===== src/rtl/pa_soc_uart_dbg_master.sv =====
// UART debug bus initiator: receives 8N1 command frames, performs one
// word read or write on the SoC data bus through a req/gnt handshake and
// returns an ack byte or the read word on the serial transmit pad.
module pa_soc_uart_dbg_master #(
    parameter int CLK_DIV = 434,
    parameter int TIMEOUT = 2000000
) (
    input  logic        clk_i,
    input  logic        rst_n_i,
    input  logic        pad_rxd,
    output logic        pad_txd,
    output logic        bus_req_o,
    input  logic        bus_gnt_i,
    output logic [31:0] addr_o,
    output logic        rd_o,
    output logic        we_o,
    output logic [2:0]  size_o,
    output logic [31:0] data_o,
    input  logic [31:0] data_i,
    output logic        busy_o
);

    localparam int CW  = $clog2(CLK_DIV);
    localparam int TOW = $clog2(TIMEOUT + 1);
    localparam logic [CW-1:0]  DIV_LAST = CW'(CLK_DIV - 1);
    localparam logic [CW-1:0]  DIV_HALF = CW'(CLK_DIV / 2);
    localparam logic [TOW-1:0] TO_MAX   = TOW'(TIMEOUT);

    localparam logic [7:0] CMD_WR  = 8'h57;
    localparam logic [7:0] CMD_RD  = 8'h52;
    localparam logic [7:0] RSP_ACK = 8'h4B;
    localparam logic [7:0] RSP_ERR = 8'h45;

    localparam logic [1:0] RX_IDLE  = 2'd0;
    localparam logic [1:0] RX_START = 2'd1;
    localparam logic [1:0] RX_DATA  = 2'd2;
    localparam logic [1:0] RX_STOP  = 2'd3;

    localparam logic [2:0] S_IDLE   = 3'd0;
    localparam logic [2:0] S_CMD    = 3'd1;
    localparam logic [2:0] S_ADDR   = 3'd2;
    localparam logic [2:0] S_WDATA  = 3'd3;
    localparam logic [2:0] S_REQ    = 3'd4;
    localparam logic [2:0] S_ACC    = 3'd5;
    localparam logic [2:0] S_RDWAIT = 3'd6;
    localparam logic [2:0] S_RESP   = 3'd7;

    // ---------------- receiver ----------------
    logic          r_rxd_s1, r_rxd_s2, r_rxd_d;
    logic [1:0]    r_rx_st;
    logic [CW-1:0] r_rx_cnt;
    logic [2:0]    r_rx_bit;
    logic [7:0]    r_rx_sh;
    logic          r_rx_vld;

    // two-flop synchroniser plus a delayed copy for falling-edge detection
    always_ff @(posedge clk_i or negedge rst_n_i) begin
        if (!rst_n_i) begin
            r_rxd_s1 <= 1'b1;
            r_rxd_s2 <= 1'b1;
            r_rxd_d  <= 1'b1;
        end else begin
            r_rxd_s1 <= pad_rxd;
            r_rxd_s2 <= r_rxd_s1;
            r_rxd_d  <= r_rxd_s2;
        end
    end

    // byte receiver: start re-check at half bit, then sample at bit centres;
    // a byte only becomes valid when its stop bit reads high
    always_ff @(posedge clk_i or negedge rst_n_i) begin
        if (!rst_n_i) begin
            r_rx_st  <= RX_IDLE;
            r_rx_cnt <= '0;
            r_rx_bit <= '0;
            r_rx_sh  <= '0;
            r_rx_vld <= 1'b0;
        end else begin
            r_rx_vld <= 1'b0;
            case (r_rx_st)
                RX_IDLE: begin
                    if (r_rxd_d && !r_rxd_s2) begin
                        r_rx_st  <= RX_START;
                        r_rx_cnt <= '0;
                    end
                end
                RX_START: begin
                    if (r_rx_cnt == DIV_HALF) begin
                        r_rx_cnt <= '0;
                        r_rx_bit <= '0;
                        r_rx_st  <= r_rxd_s2 ? RX_IDLE : RX_DATA;
                    end else begin
                        r_rx_cnt <= r_rx_cnt + 1'b1;
                    end
                end
                RX_DATA: begin
                    if (r_rx_cnt == DIV_LAST) begin
                        r_rx_cnt <= '0;
                        r_rx_sh  <= {r_rxd_s2, r_rx_sh[7:1]};
                        r_rx_bit <= r_rx_bit + 1'b1;
                        if (r_rx_bit == 3'd7) r_rx_st <= RX_STOP;
                    end else begin
                        r_rx_cnt <= r_rx_cnt + 1'b1;
                    end
                end
                default: begin
                    if (r_rx_cnt == DIV_LAST) begin
                        r_rx_cnt <= '0;
                        r_rx_st  <= RX_IDLE;
                        r_rx_vld <= r_rxd_s2;
                    end else begin
                        r_rx_cnt <= r_rx_cnt + 1'b1;
                    end
                end
            endcase
        end
    end

    // ---------------- transmitter ----------------
    logic          r_tx_act;
    logic [8:0]    r_tx_sh;
    logic [3:0]    r_tx_bit;
    logic [CW-1:0] r_tx_cnt;
    logic          r_txd;
    logic          w_tx_end, w_tx_rdy, w_tx_load;
    logic [7:0]    w_tx_data;

    // the next byte may be loaded in the last cycle of a stop bit so that
    // response bytes follow each other with no idle gap
    assign w_tx_end = r_tx_act && (r_tx_cnt == DIV_LAST) && (r_tx_bit == 4'd9);
    assign w_tx_rdy = !r_tx_act || w_tx_end;

    // shift out start, 8 data bits LSB first, stop; line held high when idle
    always_ff @(posedge clk_i or negedge rst_n_i) begin
        if (!rst_n_i) begin
            r_tx_act <= 1'b0;
            r_tx_sh  <= '1;
            r_tx_bit <= '0;
            r_tx_cnt <= '0;
            r_txd    <= 1'b1;
        end else if (w_tx_load) begin
            r_tx_act <= 1'b1;
            r_tx_sh  <= {1'b1, w_tx_data};
            r_tx_bit <= '0;
            r_tx_cnt <= '0;
            r_txd    <= 1'b0;
        end else if (r_tx_act) begin
            if (r_tx_cnt == DIV_LAST) begin
                r_tx_cnt <= '0;
                if (r_tx_bit == 4'd9) begin
                    r_tx_act <= 1'b0;
                end else begin
                    r_tx_bit <= r_tx_bit + 1'b1;
                    r_txd    <= r_tx_sh[0];
                    r_tx_sh  <= {1'b1, r_tx_sh[8:1]};
                end
            end else begin
                r_tx_cnt <= r_tx_cnt + 1'b1;
            end
        end
    end

    assign pad_txd = r_txd;

    // ---------------- frame / bus FSM ----------------
    logic [2:0]     r_st;
    logic           r_is_wr, r_err;
    logic [1:0]     r_idx;
    logic [31:0]    r_addr, r_wdata, r_rdata;
    logic           r_bus_req;
    logic [2:0]     r_resp_idx;
    logic [TOW-1:0] r_to_cnt;
    logic           w_collect, w_timeout, w_strobe;
    logic [2:0]     w_resp_len;

    assign w_collect  = (r_st == S_CMD) || (r_st == S_ADDR) || (r_st == S_WDATA);
    assign w_timeout  = (r_to_cnt == TO_MAX);
    assign w_strobe   = (r_st == S_REQ) && bus_gnt_i;
    assign w_resp_len = (r_err || r_is_wr) ? 3'd1 : 3'd4;
    assign w_tx_load  = (r_st == S_RESP) && (r_resp_idx != w_resp_len) && w_tx_rdy;

    // response byte: error code, write ack, or read word MSB first
    always_comb begin
        w_tx_data = RSP_ERR;
        if (!r_err) begin
            if (r_is_wr) begin
                w_tx_data = RSP_ACK;
            end else begin
                case (r_resp_idx[1:0])
                    2'd0:    w_tx_data = r_rdata[31:24];
                    2'd1:    w_tx_data = r_rdata[23:16];
                    2'd2:    w_tx_data = r_rdata[15:8];
                    default: w_tx_data = r_rdata[7:0];
                endcase
            end
        end
    end

    // inter-byte idle counter; runs only while a frame is being collected
    // and the receiver is idle, saturating at the limit
    always_ff @(posedge clk_i or negedge rst_n_i) begin
        if (!rst_n_i) begin
            r_to_cnt <= '0;
        end else if (!w_collect || (r_rx_st != RX_IDLE) || r_rx_vld) begin
            r_to_cnt <= '0;
        end else if (!w_timeout) begin
            r_to_cnt <= r_to_cnt + 1'b1;
        end
    end

    // frame sequencing and bus handshake; address and write data only
    // change while bytes are being collected, so they are stable under req
    always_ff @(posedge clk_i or negedge rst_n_i) begin
        if (!rst_n_i) begin
            r_st       <= S_IDLE;
            r_is_wr    <= 1'b0;
            r_err      <= 1'b0;
            r_idx      <= '0;
            r_addr     <= '0;
            r_wdata    <= '0;
            r_rdata    <= '0;
            r_bus_req  <= 1'b0;
            r_resp_idx <= '0;
        end else begin
            case (r_st)
                S_IDLE: begin
                    if (r_rx_vld) begin
                        r_is_wr <= (r_rx_sh == CMD_WR);
                        r_err   <= (r_rx_sh != CMD_WR) && (r_rx_sh != CMD_RD);
                        r_idx   <= '0;
                        r_st    <= S_CMD;
                    end
                end
                S_CMD: begin
                    r_resp_idx <= '0;
                    r_st       <= r_err ? S_RESP : S_ADDR;
                end
                S_ADDR: begin
                    if (w_timeout) begin
                        r_st <= S_IDLE;
                    end else if (r_rx_vld) begin
                        r_addr <= {r_addr[23:0], r_rx_sh};
                        r_idx  <= r_idx + 1'b1;
                        if (r_idx == 2'd3) begin
                            if (r_is_wr) begin
                                r_st <= S_WDATA;
                            end else begin
                                r_st      <= S_REQ;
                                r_bus_req <= 1'b1;
                            end
                        end
                    end
                end
                S_WDATA: begin
                    if (w_timeout) begin
                        r_st <= S_IDLE;
                    end else if (r_rx_vld) begin
                        r_wdata <= {r_wdata[23:0], r_rx_sh};
                        r_idx   <= r_idx + 1'b1;
                        if (r_idx == 2'd3) begin
                            r_st      <= S_REQ;
                            r_bus_req <= 1'b1;
                        end
                    end
                end
                S_REQ: begin
                    if (bus_gnt_i) r_st <= S_ACC;
                end
                S_ACC: begin
                    if (r_is_wr) begin
                        r_st      <= S_RESP;
                        r_bus_req <= 1'b0;
                    end else begin
                        // synchronous-read slave: data valid the cycle after rd_o
                        r_rdata <= data_i;
                        r_st    <= S_RDWAIT;
                    end
                end
                S_RDWAIT: begin
                    r_st      <= S_RESP;
                    r_bus_req <= 1'b0;
                end
                default: begin
                    if (w_tx_load) r_resp_idx <= r_resp_idx + 1'b1;
                    if ((r_resp_idx == w_resp_len) && w_tx_end) r_st <= S_IDLE;
                end
            endcase
        end
    end

    assign bus_req_o = r_bus_req;
    assign rd_o      = w_strobe && !r_is_wr;
    assign we_o      = w_strobe && r_is_wr;
    assign addr_o    = r_addr;
    assign data_o    = r_wdata;
    assign size_o    = 3'b010;
    assign busy_o    = (r_st != S_IDLE);

endmodule


===== config.mk =====
export PLATFORM = asap7
export DESIGN_NAME = pa_soc_uart_dbg_master
export DESIGN_NICKNAME = d
export VERILOG_FILES = /design/src/rtl/pa_soc_uart_dbg_master.sv
export SDC_FILE = /design/constraint.sdc
export NUM_CORES = 1
export LEC_CHECK = 0
export ABC_AREA = 1
export BUFFER_PORTS_ARGS = -buffer_cell BUFx2_ASAP7_75t_R
export CAP_MARGIN = 20
export CORE_ASPECT_RATIO = 1.1
export CORE_MARGIN = 1
export CORE_UTILIZATION = 40
export CORNER = TC
export CTS_CLUSTER_DIAMETER = 40
export DETAILED_ROUTE_END_ITERATION = 10
export GPL_TIMING_DRIVEN = 0
export HOLD_SLACK_MARGIN = 2.0
export PLACE_DENSITY = 0.68
export REMOVE_ABC_BUFFERS = 1
export SLEW_MARGIN = 20
export SYNTH_ARGS = -nofsm -noshare
export SYNTH_HDL_FRONTEND = slang
export SYNTH_SLANG_ARGS = --single-unit

===== constraint.sdc =====
# times in ps, capacitances in fF
create_clock -name clk_i -period 384 [get_ports clk_i]
set_clock_uncertainty 20 [all_clocks]
set_input_delay 38.4 -clock clk_i [delete_from_list [all_inputs] [get_ports clk_i]]
set_output_delay 38.4 -clock clk_i [all_outputs]
set_load 1 [all_outputs]

==> results of run 1 <==
==> routing by layer <==
layer,global-route usage (%),wire (um),vias to the layer above
M2,17.0,977,5318
M6,0,0,0
M1,-,-,3786
M3,16.0,1330,407
M7,0,0,-
M4,1.96,181,87
M5,2.38,89,0
==> registers in the layout, indices dropped and copies added, names as in the netlist, 8 cells and up <==
register	cells
r_to_cnt	21
addr_o	32
r_tx_cnt	9
data_o	32
r_rdata	32
r_rx_cnt	9
r_rx_sh	8
r_tx_sh	8
==> cell usage in the layout (no fill, tap or decap), types with 3 or more instances in the layout <==
cell and n:
AND2x2 19, AND3x1 43, AND4x1 6, AO21x1 53
AO21x2 56, AOI21x1 41, AOI22x1 3, BUFx10 16
BUFx16f 5, BUFx2 235, BUFx3 6, BUFx6f 5
DFFASRHQNx1 177, INVx1 171, INVx2 9, INVx3 3
INVx4 5, NAND2x1 115, NAND2x2 6, NAND3x1 11
NOR2x1 133, NOR2x2 5, NOR3x1 3, OA21x2 36
OA22x2 4, OAI21x1 29, OAI22x1 5, OR2x2 5
OR3x1 8, OR4x1 4, TIEHIx1 178, XOR2x2 8
==> worst max-delay path by stage <==
| stage | start | end | slack (ps) | cells after the start |
|---|---|---|---|---|
| 2_1_floorplan | r_st[2]$_DFFE_PN0P_ | r_rdata[0]$_DFFE_PN0P_ | -62 | 4 |
| 6_report | r_st[0]$_DFFE_PN0P_ | r_rdata[29]$_DFFE_PN0P_ | 11 | 8 |
| 4_1_cts | r_resp_idx[0]$_DFFE_PN0P_ | r_tx_sh[6]$_DFFE_PN1P_ | 0.4 | 8 |
| 3_3_place_gp | rst_n_i | r_rxd_s1$_DFF_PN1_ | -152 | 1 |
| 3_5_place_dp | r_is_wr$_DFFE_PN0P_ | r_tx_sh[6]$_DFFE_PN1P_ | -89 | 8 |
| 5_1_grt | r_st[2]$_DFFE_PN0P_ | rd_o | 3 | 4 |
==> kinds of logic (layout without fill, tap and decap cells) <==
group | Yosys count | count (layout)
buf+inv | 213 | 468
compound gates | 236 | 236
simple gates | 359 | 359
other cells | 2 | 180
flops | 177 | 177
xor+xnor | 8 | 8
==> through the flow <==
stage / worst slack, ps / total power (W) / cells / utilization (%) / hold WS, ps
floorplan: -62.3 / 0.000413 / 1142 / - / -8.27
global placement: -152 / 0.000438 / 1390 / 44.9 / 23.9
detailed placement: -89.3 / 0.000442 / 1400 / 45.8 / 23.9
CTS: 0.444 / 0.000895 / 1565 / 50.3 / 11.1
global route: 3.09 / 0.000920 / 1572 / 50.6 / 7.96
finish: 11.3 / 0.000889 / 1572 / 50.6 / 12.3
==> power by group <==
| group | internal, W | total, W | leakage [nW] | switching (W) |
|---|---|---|---|---|
| logic | 0.0000499 | 0.000130 | 111 | 0.0000796 |
| registers | 0.000312 | 0.000323 | 25.0 | 0.0000110 |
| clock network | 0.000208 | 0.000436 | 6.97 | 0.000229 |
| total | 0.000569 | 0.000889 | 143 | 0.000319 |
==> what timing repair did <==
item | 4_1_cts | 5_1_grt
endpoints found under the setup margin | 60 | 38
pin swaps | 1 | 1
gates cloned | 0 | 0
hold buffers | 130 | 1
setup buffers | 3 | 4
endpoints found under the hold margin | 213 | 6
gates resized for setup | 1 | 3
==> worst min-delay path, delay by kind of cell <==
| family | cells | cell delay (ps) |
|---|---|---|
| buffers and inverters | 6 | 112 |
==> area by class of cell <==
class | instances | area share, %
Tie cell | 180 | 4.52
Timing Repair Buffer | 254 | 12.2
Inverter | 182 | 4.69
Sequential cell | 177 | 38.5
Tap cell | 144 | 2.41
Clock buffer | 18 | 1.97
Clock inverter | 14 | 1.31
Multi-Input combinational cell | 603 | 34.4
==> results.sh, run 1 <==
export IMPL_drv_cap=0
export IMPL_die_area_um2=426
export IMPL_netlist_area_um2=139
export IMPL_r2r_start="r_st[0]$_DFFE_PN0P_"
export IMPL_grt_pass1_wl_um=4270
export IMPL_cp_slowest_cell="DFFASRHQNx1"
export IMPL_timing_rr_end="r_rdata[29]$_DFFE_PN0P_"
export IMPL_hold_class="in -> async"
export IMPL_cp_max_fo=15
export IMPL_num_fill_cells=1713
export IMPL_crit_chain="INVx1, AND3x4, NAND2x1, BUFx6f, BUFx6f, NAND2x1, OA21x2, BUFx2"
export IMPL_synth_comb_area_leader="simple AND/OR/NAND/NOR gates"
export IMPL_dp_hpwl_um=1800
export IMPL_clkTransAtPathRegs_ps=19
export IMPL_via_per_inst=6.11
export IMPL_slew_headroom_pct=51.8
export IMPL_synth_compound_area_share_pct=18.2
export IMPL_worstMarginPinSlew_ps=154
export IMPL_vias=9598
export IMPL_grt_overflow_total=0
export IMPL_post_dp_cell_area_um2=158
export IMPL_timing_fmax_mhz=2680
export IMPL_drive_gt1_share_pct=30.8
export IMPL_yosys_warnings=1
export IMPL_rrSetupSlack_ps=11
export IMPL_area_growth_syn_to_layout_pct=25.3
export IMPL_gr_usage_all_layers_pct=7.63
export IMPL_seq_area_um2=67.1
export IMPL_io_buffers=104
export IMPL_multi_input_area_um2=60.0
export IMPL_critical_path_class="reg -> reg"
export IMPL_clock_path_buffers=2
export IMPL_synthAdderAreaFrac_pct=0
export IMPL_netlist_area_leader_share_pct=48.3
export IMPL_leakage_nw=143
export IMPL_wirelength_um=2580
export IMPL_clk_latency_ps=88
export IMPL_end_kind="register"
export IMPL_diodes=0
export IMPL_power_density_nw_per_um2=5100
export IMPL_postSynthCellCount=995
export IMPL_start_util_pct=40.4
export IMPL_synth_main_ff_cell="DFFASRHQNx1"
export IMPL_gp_congestion=0.538
export IMPL_fin_setup_tns_ps=0
export IMPL_post_drt_wl_per_cell_um=1.64
export IMPL_htreeDepth=4
export IMPL_ys_top_cells_by_area="DFFASRHQNx1, NOR2x1, NAND2x1, INVx1, AO21x2"
export IMPL_synthSimpleGateAreaFrac_pct=23.8
export IMPL_min_period_over_period_pct=97.1
export IMPL_rsz0062_at_grt="false"
export IMPL_setup_worst_path_start_class="register"
export IMPL_ioPinCount=108
export IMPL_grt_max_degree=70
export IMPL_synth_seq_cells=177
export IMPL_setup_viol=0
export IMPL_crit_arrival_ps=420
export IMPL_cts_root_buf="BUFx4"
export IMPL_final_nets=1451
export IMPL_die_width_um=19.8
export IMPL_final_area_um2=174
export IMPL_detail_route_antenna_nets=0
export IMPL_hold_violations=0
export IMPL_worst_r2r_path_depth=8
export IMPL_worstPathRequired_ps=431
export IMPL_rows=72
export IMPL_remaining_drc_errors=0
export IMPL_synth_cell_type_count=38
export IMPL_peakVddDrop_mv=2.99
export IMPL_cts_tree="done"
export IMPL_seq_area_frac_synth_pct=48.3
export IMPL_core_area_um2=344
export IMPL_first_pass_iters=4
export IMPL_crit_family="buffers and inverters"
export IMPL_die_h_um=21.6
export IMPL_cp_num_buf_inv=4
export IMPL_slowest_delay_ps=83
export IMPL_drt_iter0_drc=206
export IMPL_numCtsBuffers=17
export IMPL_maxSlewViolCount=0
export IMPL_synth_most_common_cell="DFFASRHQNx1"
export IMPL_synth_common_cells="DFFASRHQNx1, INVx1, NOR2x1"
export IMPL_avgSynthCellArea_um2=0.140
export IMPL_clock_sinks=177
export IMPL_first_global_vias=9119
export IMPL_yosysTopAreaCell="DFFASRHQNx1"
export IMPL_synthXorXnorAreaFrac_pct=0.923
export IMPL_ys_async_sr_fraction_pct=100
export IMPL_finalCriticalPeriod_ps=373
export IMPL_outcome="finished, final reports clean"
(Power assumes the default switching activity.)
==> inputs of run 2 (changes only) <==
Settings changed: SETUP_SLACK_MARGIN from default to 15.0.
==> run 2 against run 1 <==
  * Utilization grew 0.12 points
  * Sequential share of layout area shrank 0.093 points
  * Critical path depth grew 1
  * Design area grew 0.24%
  * Non-clock buffer count grew 4
  * Cell count grew 0.25%
  * Power grew 0.43%
  * Register-to-register slack gained 16 ps
  * Global-route usage grew 0.10 points
  * Sequential power is essentially flat
  * First-iteration DRC count shrank 6.3%
==> results.sh, run 2 (same netlist as run 1, synthesis figures left out) <==
export IMPL_post_dp_cell_area_um2=158
export IMPL_min_period_over_period_pct=92.9
export IMPL_cp_num_buf_inv=3
export IMPL_timing_hold_ws_ps=9.75
export IMPL_vias=9652
export IMPL_gr_usage_all_layers_pct=7.74
export IMPL_intPower_w=0.000572
export IMPL_final_area_um2=175
export IMPL_r2r_start="r_to_cnt[20]$_DFFE_PN0P_"
export IMPL_die_area_um2=426
export IMPL_crit_chain="INVx1, AND4x1, NAND2x1, OAI21x1, NOR2x2, BUFx16f, BUFx16f, NOR2x1, AO21x2"
export IMPL_slowest_delay_ps=68
export IMPL_die_width_um=19.8
export IMPL_ioPinCount=108
export IMPL_diodes=0
export IMPL_path_depth=9
export IMPL_p_switching_w=0.000321
export IMPL_timing_fmax_mhz=2800
export IMPL_final_common_cell="BUFx2"
export IMPL_detail_route_antenna_nets=0
export IMPL_hold_class="in -> async"
export IMPL_clock_sinks=177
export IMPL_most_common_layout_cells="BUFx2, TIEHIx1, DFFASRHQNx1"
export IMPL_clock_path_buffers=2
export IMPL_start_util_pct=40.4
export IMPL_cts_tree="done"
export IMPL_rrSetupSlack_ps=27
export IMPL_htreeDepth=4
export IMPL_gp_congestion=0.538
export IMPL_crit_top_cell="BUFx16f"
export IMPL_rsz0062_at_grt="false"
export IMPL_cts_root_buf="BUFx4"
export IMPL_maxSlewViolCount=0
export IMPL_io_buffers=104
export IMPL_clock_power_share_pct=48.9
export IMPL_die_h_um=21.6
export IMPL_grt_pass1_wl_um=4310
export IMPL_setup_viol=0
export IMPL_crit_start="r_to_cnt[20]$_DFFE_PN0P_"
export IMPL_grt_overflow_total=0
export IMPL_setup_worst_path_start_class="register"
export IMPL_hold_violations=0
export IMPL_wl_m4_um=185
export IMPL_drt_iter0_drc=193
export IMPL_drive_gt1_share_pct=31.1
export IMPL_post_drt_wl_per_cell_um=1.66
export IMPL_final_core_util_pct=50.7
export IMPL_leakage_nw=143
export IMPL_remaining_drc_errors=0
export IMPL_cp_slowest_cell="DFFASRHQNx1"
export IMPL_finalCriticalPeriod_ps=357
export IMPL_worstPathRequired_ps=431
export IMPL_worst_r2r_path_depth=9
export IMPL_first_pass_iters=4
export IMPL_core_area_um2=344
export IMPL_crit_arrival_ps=404
export IMPL_grt_max_degree=70
export IMPL_power_density_nw_per_um2=5110
export IMPL_critical_path_class="reg -> reg"
export IMPL_crit_family="simple AND/OR/NAND/NOR gates"
export IMPL_seq_power_share_pct=36.2
export IMPL_route_m3_wl_um=1360
export IMPL_top_layer_used="M5"
export IMPL_wirelength_um=2620
export IMPL_crit_end="data_o[16]$_DFFE_PN0P_"
export IMPL_timing_rr_end="data_o[16]$_DFFE_PN0P_"
export IMPL_total_power_w=0.000893
export IMPL_final_nets=1455
export IMPL_first_global_vias=9205
export IMPL_end_kind="register"
export IMPL_area_growth_syn_to_layout_pct=25.6
export IMPL_switching_share_pct=35.9
export IMPL_drv_cap=0
export IMPL_slew_headroom_pct=51.8
export IMPL_comb_power_share_pct=14.9
export IMPL_numCtsBuffers=17
export IMPL_worstMarginPinSlew_ps=154
export IMPL_outcome="finished, final reports clean"
export IMPL_via_per_inst=6.12
export IMPL_cp_max_fo=26
export IMPL_rows=72
export IMPL_m2Wirelength_um=975
export IMPL_clk_latency_ps=88
export IMPL_peakVddDrop_mv=2.99
export IMPL_dp_hpwl_um=1800
export IMPL_clkTransAtPathRegs_ps=20
-- run 2: worst min path at each step --
stage	start	endpoint	slack, ps	cells past startpoint
finish	rst_n_i	r_rdata[26]$_DFFE_PN0P_	10	6
global route	rst_n_i	r_rdata[26]$_DFFE_PN0P_	4	6
CTS	data_i[22]	r_rdata[22]$_DFFE_PN0P_	11	6
detailed placement	pad_rxd	r_rxd_s1$_DFF_PN1_	24	1
global placement	pad_rxd	r_rxd_s1$_DFF_PN1_	24	1
floorplan	rst_n_i	pad_txd$_DFFE_PN1P_	-8	0
-- run 2: cell type report --
type / count / area, um2
Clock buffer: 18 / 3.44
Clock inverter: 14 / 2.29
Fill cell: 1717 / 170
Inverter: 182 / 8.18
Multi-Input combinational cell: 603 / 60.0
Sequential cell: 177 / 67.1
Tap cell: 144 / 4.20
Tie cell: 180 / 7.87
Timing Repair Buffer: 258 / 21.6
-- run 2: tightest hold or removal path, delay by kind of cell --
family	cells	cell delay [ps]
buf+inv	6	108
-- run 2: routing by layer --
| metal | GRT usage [%] | vias to the layer above |
|---|---|---|
| M1 | - | 3794 |
| M2 | 16.9 | 5354 |
| M6 | 0 | 0 |
| M5 | 2.57 | 0 |
| M3 | 16.4 | 409 |
| M7 | 0 | - |
| M4 | 2.00 | 95 |
-- run 2: metrics by stage --
step                setup slack (ps)  instances  setup TNS (ps)
floorplan                      -62.3       1142           -2021
global placement                -152       1390          -11436
detailed placement             -89.3       1400           -1563
CTS                             15.7       1566               0
global route                    17.3       1576               0
finish                          27.2       1576               0
-- run 2: repair_timing --
item | CTS | global route
hold buffers | 130 | 1
pin swaps | 1 | 2
resized for setup | 2 | 3
setup endpoints to repair | 63 | 68
endpoints found under the hold margin | 213 | 3
setup buffers | 4 | 7
-- run 2: power groups by stage --
stage          clock network [W]  registers [W]  logic (W)
6_report                0.000437       0.000323   0.000133
4_1_cts                 0.000445       0.000323   0.000130
2_1_floorplan                  0       0.000330  0.0000825
5_1_grt                 0.000461       0.000323   0.000140
3_5_place_dp                   0       0.000331   0.000110
3_3_place_gp                   0       0.000331   0.000107
==> inputs of run 3 (changes only) <==
Settings changed: CTS_BUF_LIST from default to BUFx16f_ASAP7_75t_R.
==> run 3 against run 2 <==
  * Flip-flop and latch count did not move
  * Utilization decreased by 0.94 points
  * Combinational power shrank 8%
==> results.sh, run 3 (same netlist as run 1, synthesis figures left out) <==
export IMPL_die_h_um=21.6
export IMPL_drt_iter0_drc=186
export IMPL_diodes=0
export IMPL_hold_class="in -> async"
export IMPL_remaining_drc_errors=0
export IMPL_end_kind="register"
export IMPL_io_buffers=104
export IMPL_critical_path_class="reg -> reg"
export IMPL_finalCriticalPeriod_ps=357
export IMPL_via_per_inst=6.17
export IMPL_post_drt_wl_per_cell_um=1.65
export IMPL_grt_overflow_total=0
export IMPL_rsz0062_at_grt="false"
export IMPL_worstMarginPinSlew_ps=155
export IMPL_htreeDepth=4
export IMPL_die_area_um2=426
export IMPL_cts_tree="done"
export IMPL_area_growth_syn_to_layout_pct=23.3
export IMPL_timing_fmax_mhz=2800
export IMPL_clock_sinks=177
export IMPL_route_m3_wl_um=1290
export IMPL_final_area_um2=171
export IMPL_clk_latency_ps=63
export IMPL_first_global_vias=8801
export IMPL_die_width_um=19.8
export IMPL_outcome="finished, final reports clean"
export IMPL_slew_headroom_pct=51.7
export IMPL_timing_hold_ws_ps=5.86
export IMPL_peakVddDrop_mv=4.70
export IMPL_power_density_nw_per_um2=5990
export IMPL_vias=9277
export IMPL_final_core_util_pct=49.8
export IMPL_setup_viol=0
export IMPL_drive_gt1_share_pct=27.3
export IMPL_wl_m4_um=172
export IMPL_grt_max_degree=70
export IMPL_core_area_um2=344
export IMPL_dp_hpwl_um=1800
export IMPL_hold_violations=0
export IMPL_final_cells=1504
export IMPL_cp_max_fo=8
export IMPL_worstPathRequired_ps=402
export IMPL_clkTransAtPathRegs_ps=13
export IMPL_ioPinCount=108
export IMPL_grt_pass1_wl_um=4110
export IMPL_drv_cap=0
export IMPL_final_nets=1383
export IMPL_cts_root_buf="BUFx16f"
export IMPL_start_util_pct=40.4
export IMPL_clock_path_buffers=2
export IMPL_final_common_cell="TIEHIx1"
export IMPL_numCtsBuffers=17
export IMPL_wirelength_um=2480
export IMPL_gr_usage_all_layers_pct=7.34
export IMPL_maxSlewViolCount=0
export IMPL_gp_congestion=0.538
export IMPL_most_common_layout_cells="TIEHIx1, DFFASRHQNx1, INVx1"
export IMPL_m2Wirelength_um=943
export IMPL_crit_arrival_ps=376
export IMPL_detail_route_antenna_nets=0
export IMPL_rows=72
export IMPL_min_period_over_period_pct=93.1
export IMPL_first_pass_iters=4
export IMPL_leakage_nw=140
export IMPL_post_dp_cell_area_um2=158
export IMPL_dp_cells=1400
export IMPL_setup_worst_path_start_class="register"
run 3: changes by cell type in the layout (fill, tap and decap cells not counted):
cell and delta:
INVx1 +2, BUFx16f +17, BUFx3 -1, BUFx10 -16
BUFx2 -72, INVx2 -1, BUFx4 -1
run 3: path summary, 6_finish.rpt:
check	start	endpoint	slack [ps]	depth (start not counted)
min in group clk_i	pad_rxd	r_rxd_s1$_DFF_PN1_	8	4
setup reg to reg	r_resp_idx[0]$_DFFE_PN0P_	r_tx_cnt[8]$_DFFE_PN0P_	27	9
hold reg to reg	r_rxd_s1$_DFF_PN1_	r_rxd_s2$_DFF_PN1_	26	1
setup / recovery	r_resp_idx[0]$_DFFE_PN0P_	r_tx_cnt[8]$_DFFE_PN0P_	27	9
hold / removal	rst_n_i	r_rdata[26]$_DFFE_PN0P_	6	4
max in group asynchronous	rst_n_i	data_o[5]$_DFFE_PN0P_	240	6
run 3: routing by layer:
| layer | vias up | track usage (%) | share of wire (%) |
|---|---|---|---|
| M1 | 3650 | - | - |
| M2 | 5151 | 16.5 | 38 |
| M3 | 392 | 15.4 | 52 |
| M4 | 84 | 1.85 | 6.9 |
| M5 | 0 | 2.14 | 3.0 |
| M6 | 0 | 0 | 0 |
| M7 | - | 0 | 0 |
run 3: repair_timing:
item	in CTS	in global routing
endpoints found under the hold margin	83	0
hold buffers	60	0
cloned	0	0
setup buffers	3	7
endpoints found under the setup margin	61	57
pin swaps	1	2
gates resized for setup	3	1
run 3: power breakdown:
group | internal (W) | switching (W)
combinational | 0.0000452 | 0.0000777
sequential | 0.000313 | 0.0000110
clock | 0.000326 | 0.000253
total | 0.000685 | 0.000342
run 3: worst max-delay path, stage by stage, from the launching register on:
cell and delay [ps]:
DFFASRHQNx1 97, INVx4 22, NOR2x1 13, OA21x2 23, AOI21x1 23, NOR2x1 38, INVx2 26, NAND2x1 29
INVx1 23, AOI21x1 17
run 3: metrics by stage:
stage | power, W | setup WS (ps) | setup TNS, ps
floorplan | 0.000413 | -62.3 | -2021
global placement | 0.000438 | -152 | -11436
detailed placement | 0.000442 | -89.3 | -1563
CTS | 0.00103 | 17.0 | 0
global route | 0.00106 | 16.2 | 0
finish | 0.00103 | 26.5 | 0
run 3: final cells by class:
cell class | count | area [um2]
Clock buffer | 17 | 5.45
Clock inverter | 15 | 2.33
Fill cell | 1730 | 173
Inverter | 182 | 8.16
Multi-Input combinational cell | 603 | 60.0
Sequential cell | 177 | 67.1
Tap cell | 144 | 4.20
Tie cell | 180 | 7.87
Timing Repair Buffer | 186 | 16.4
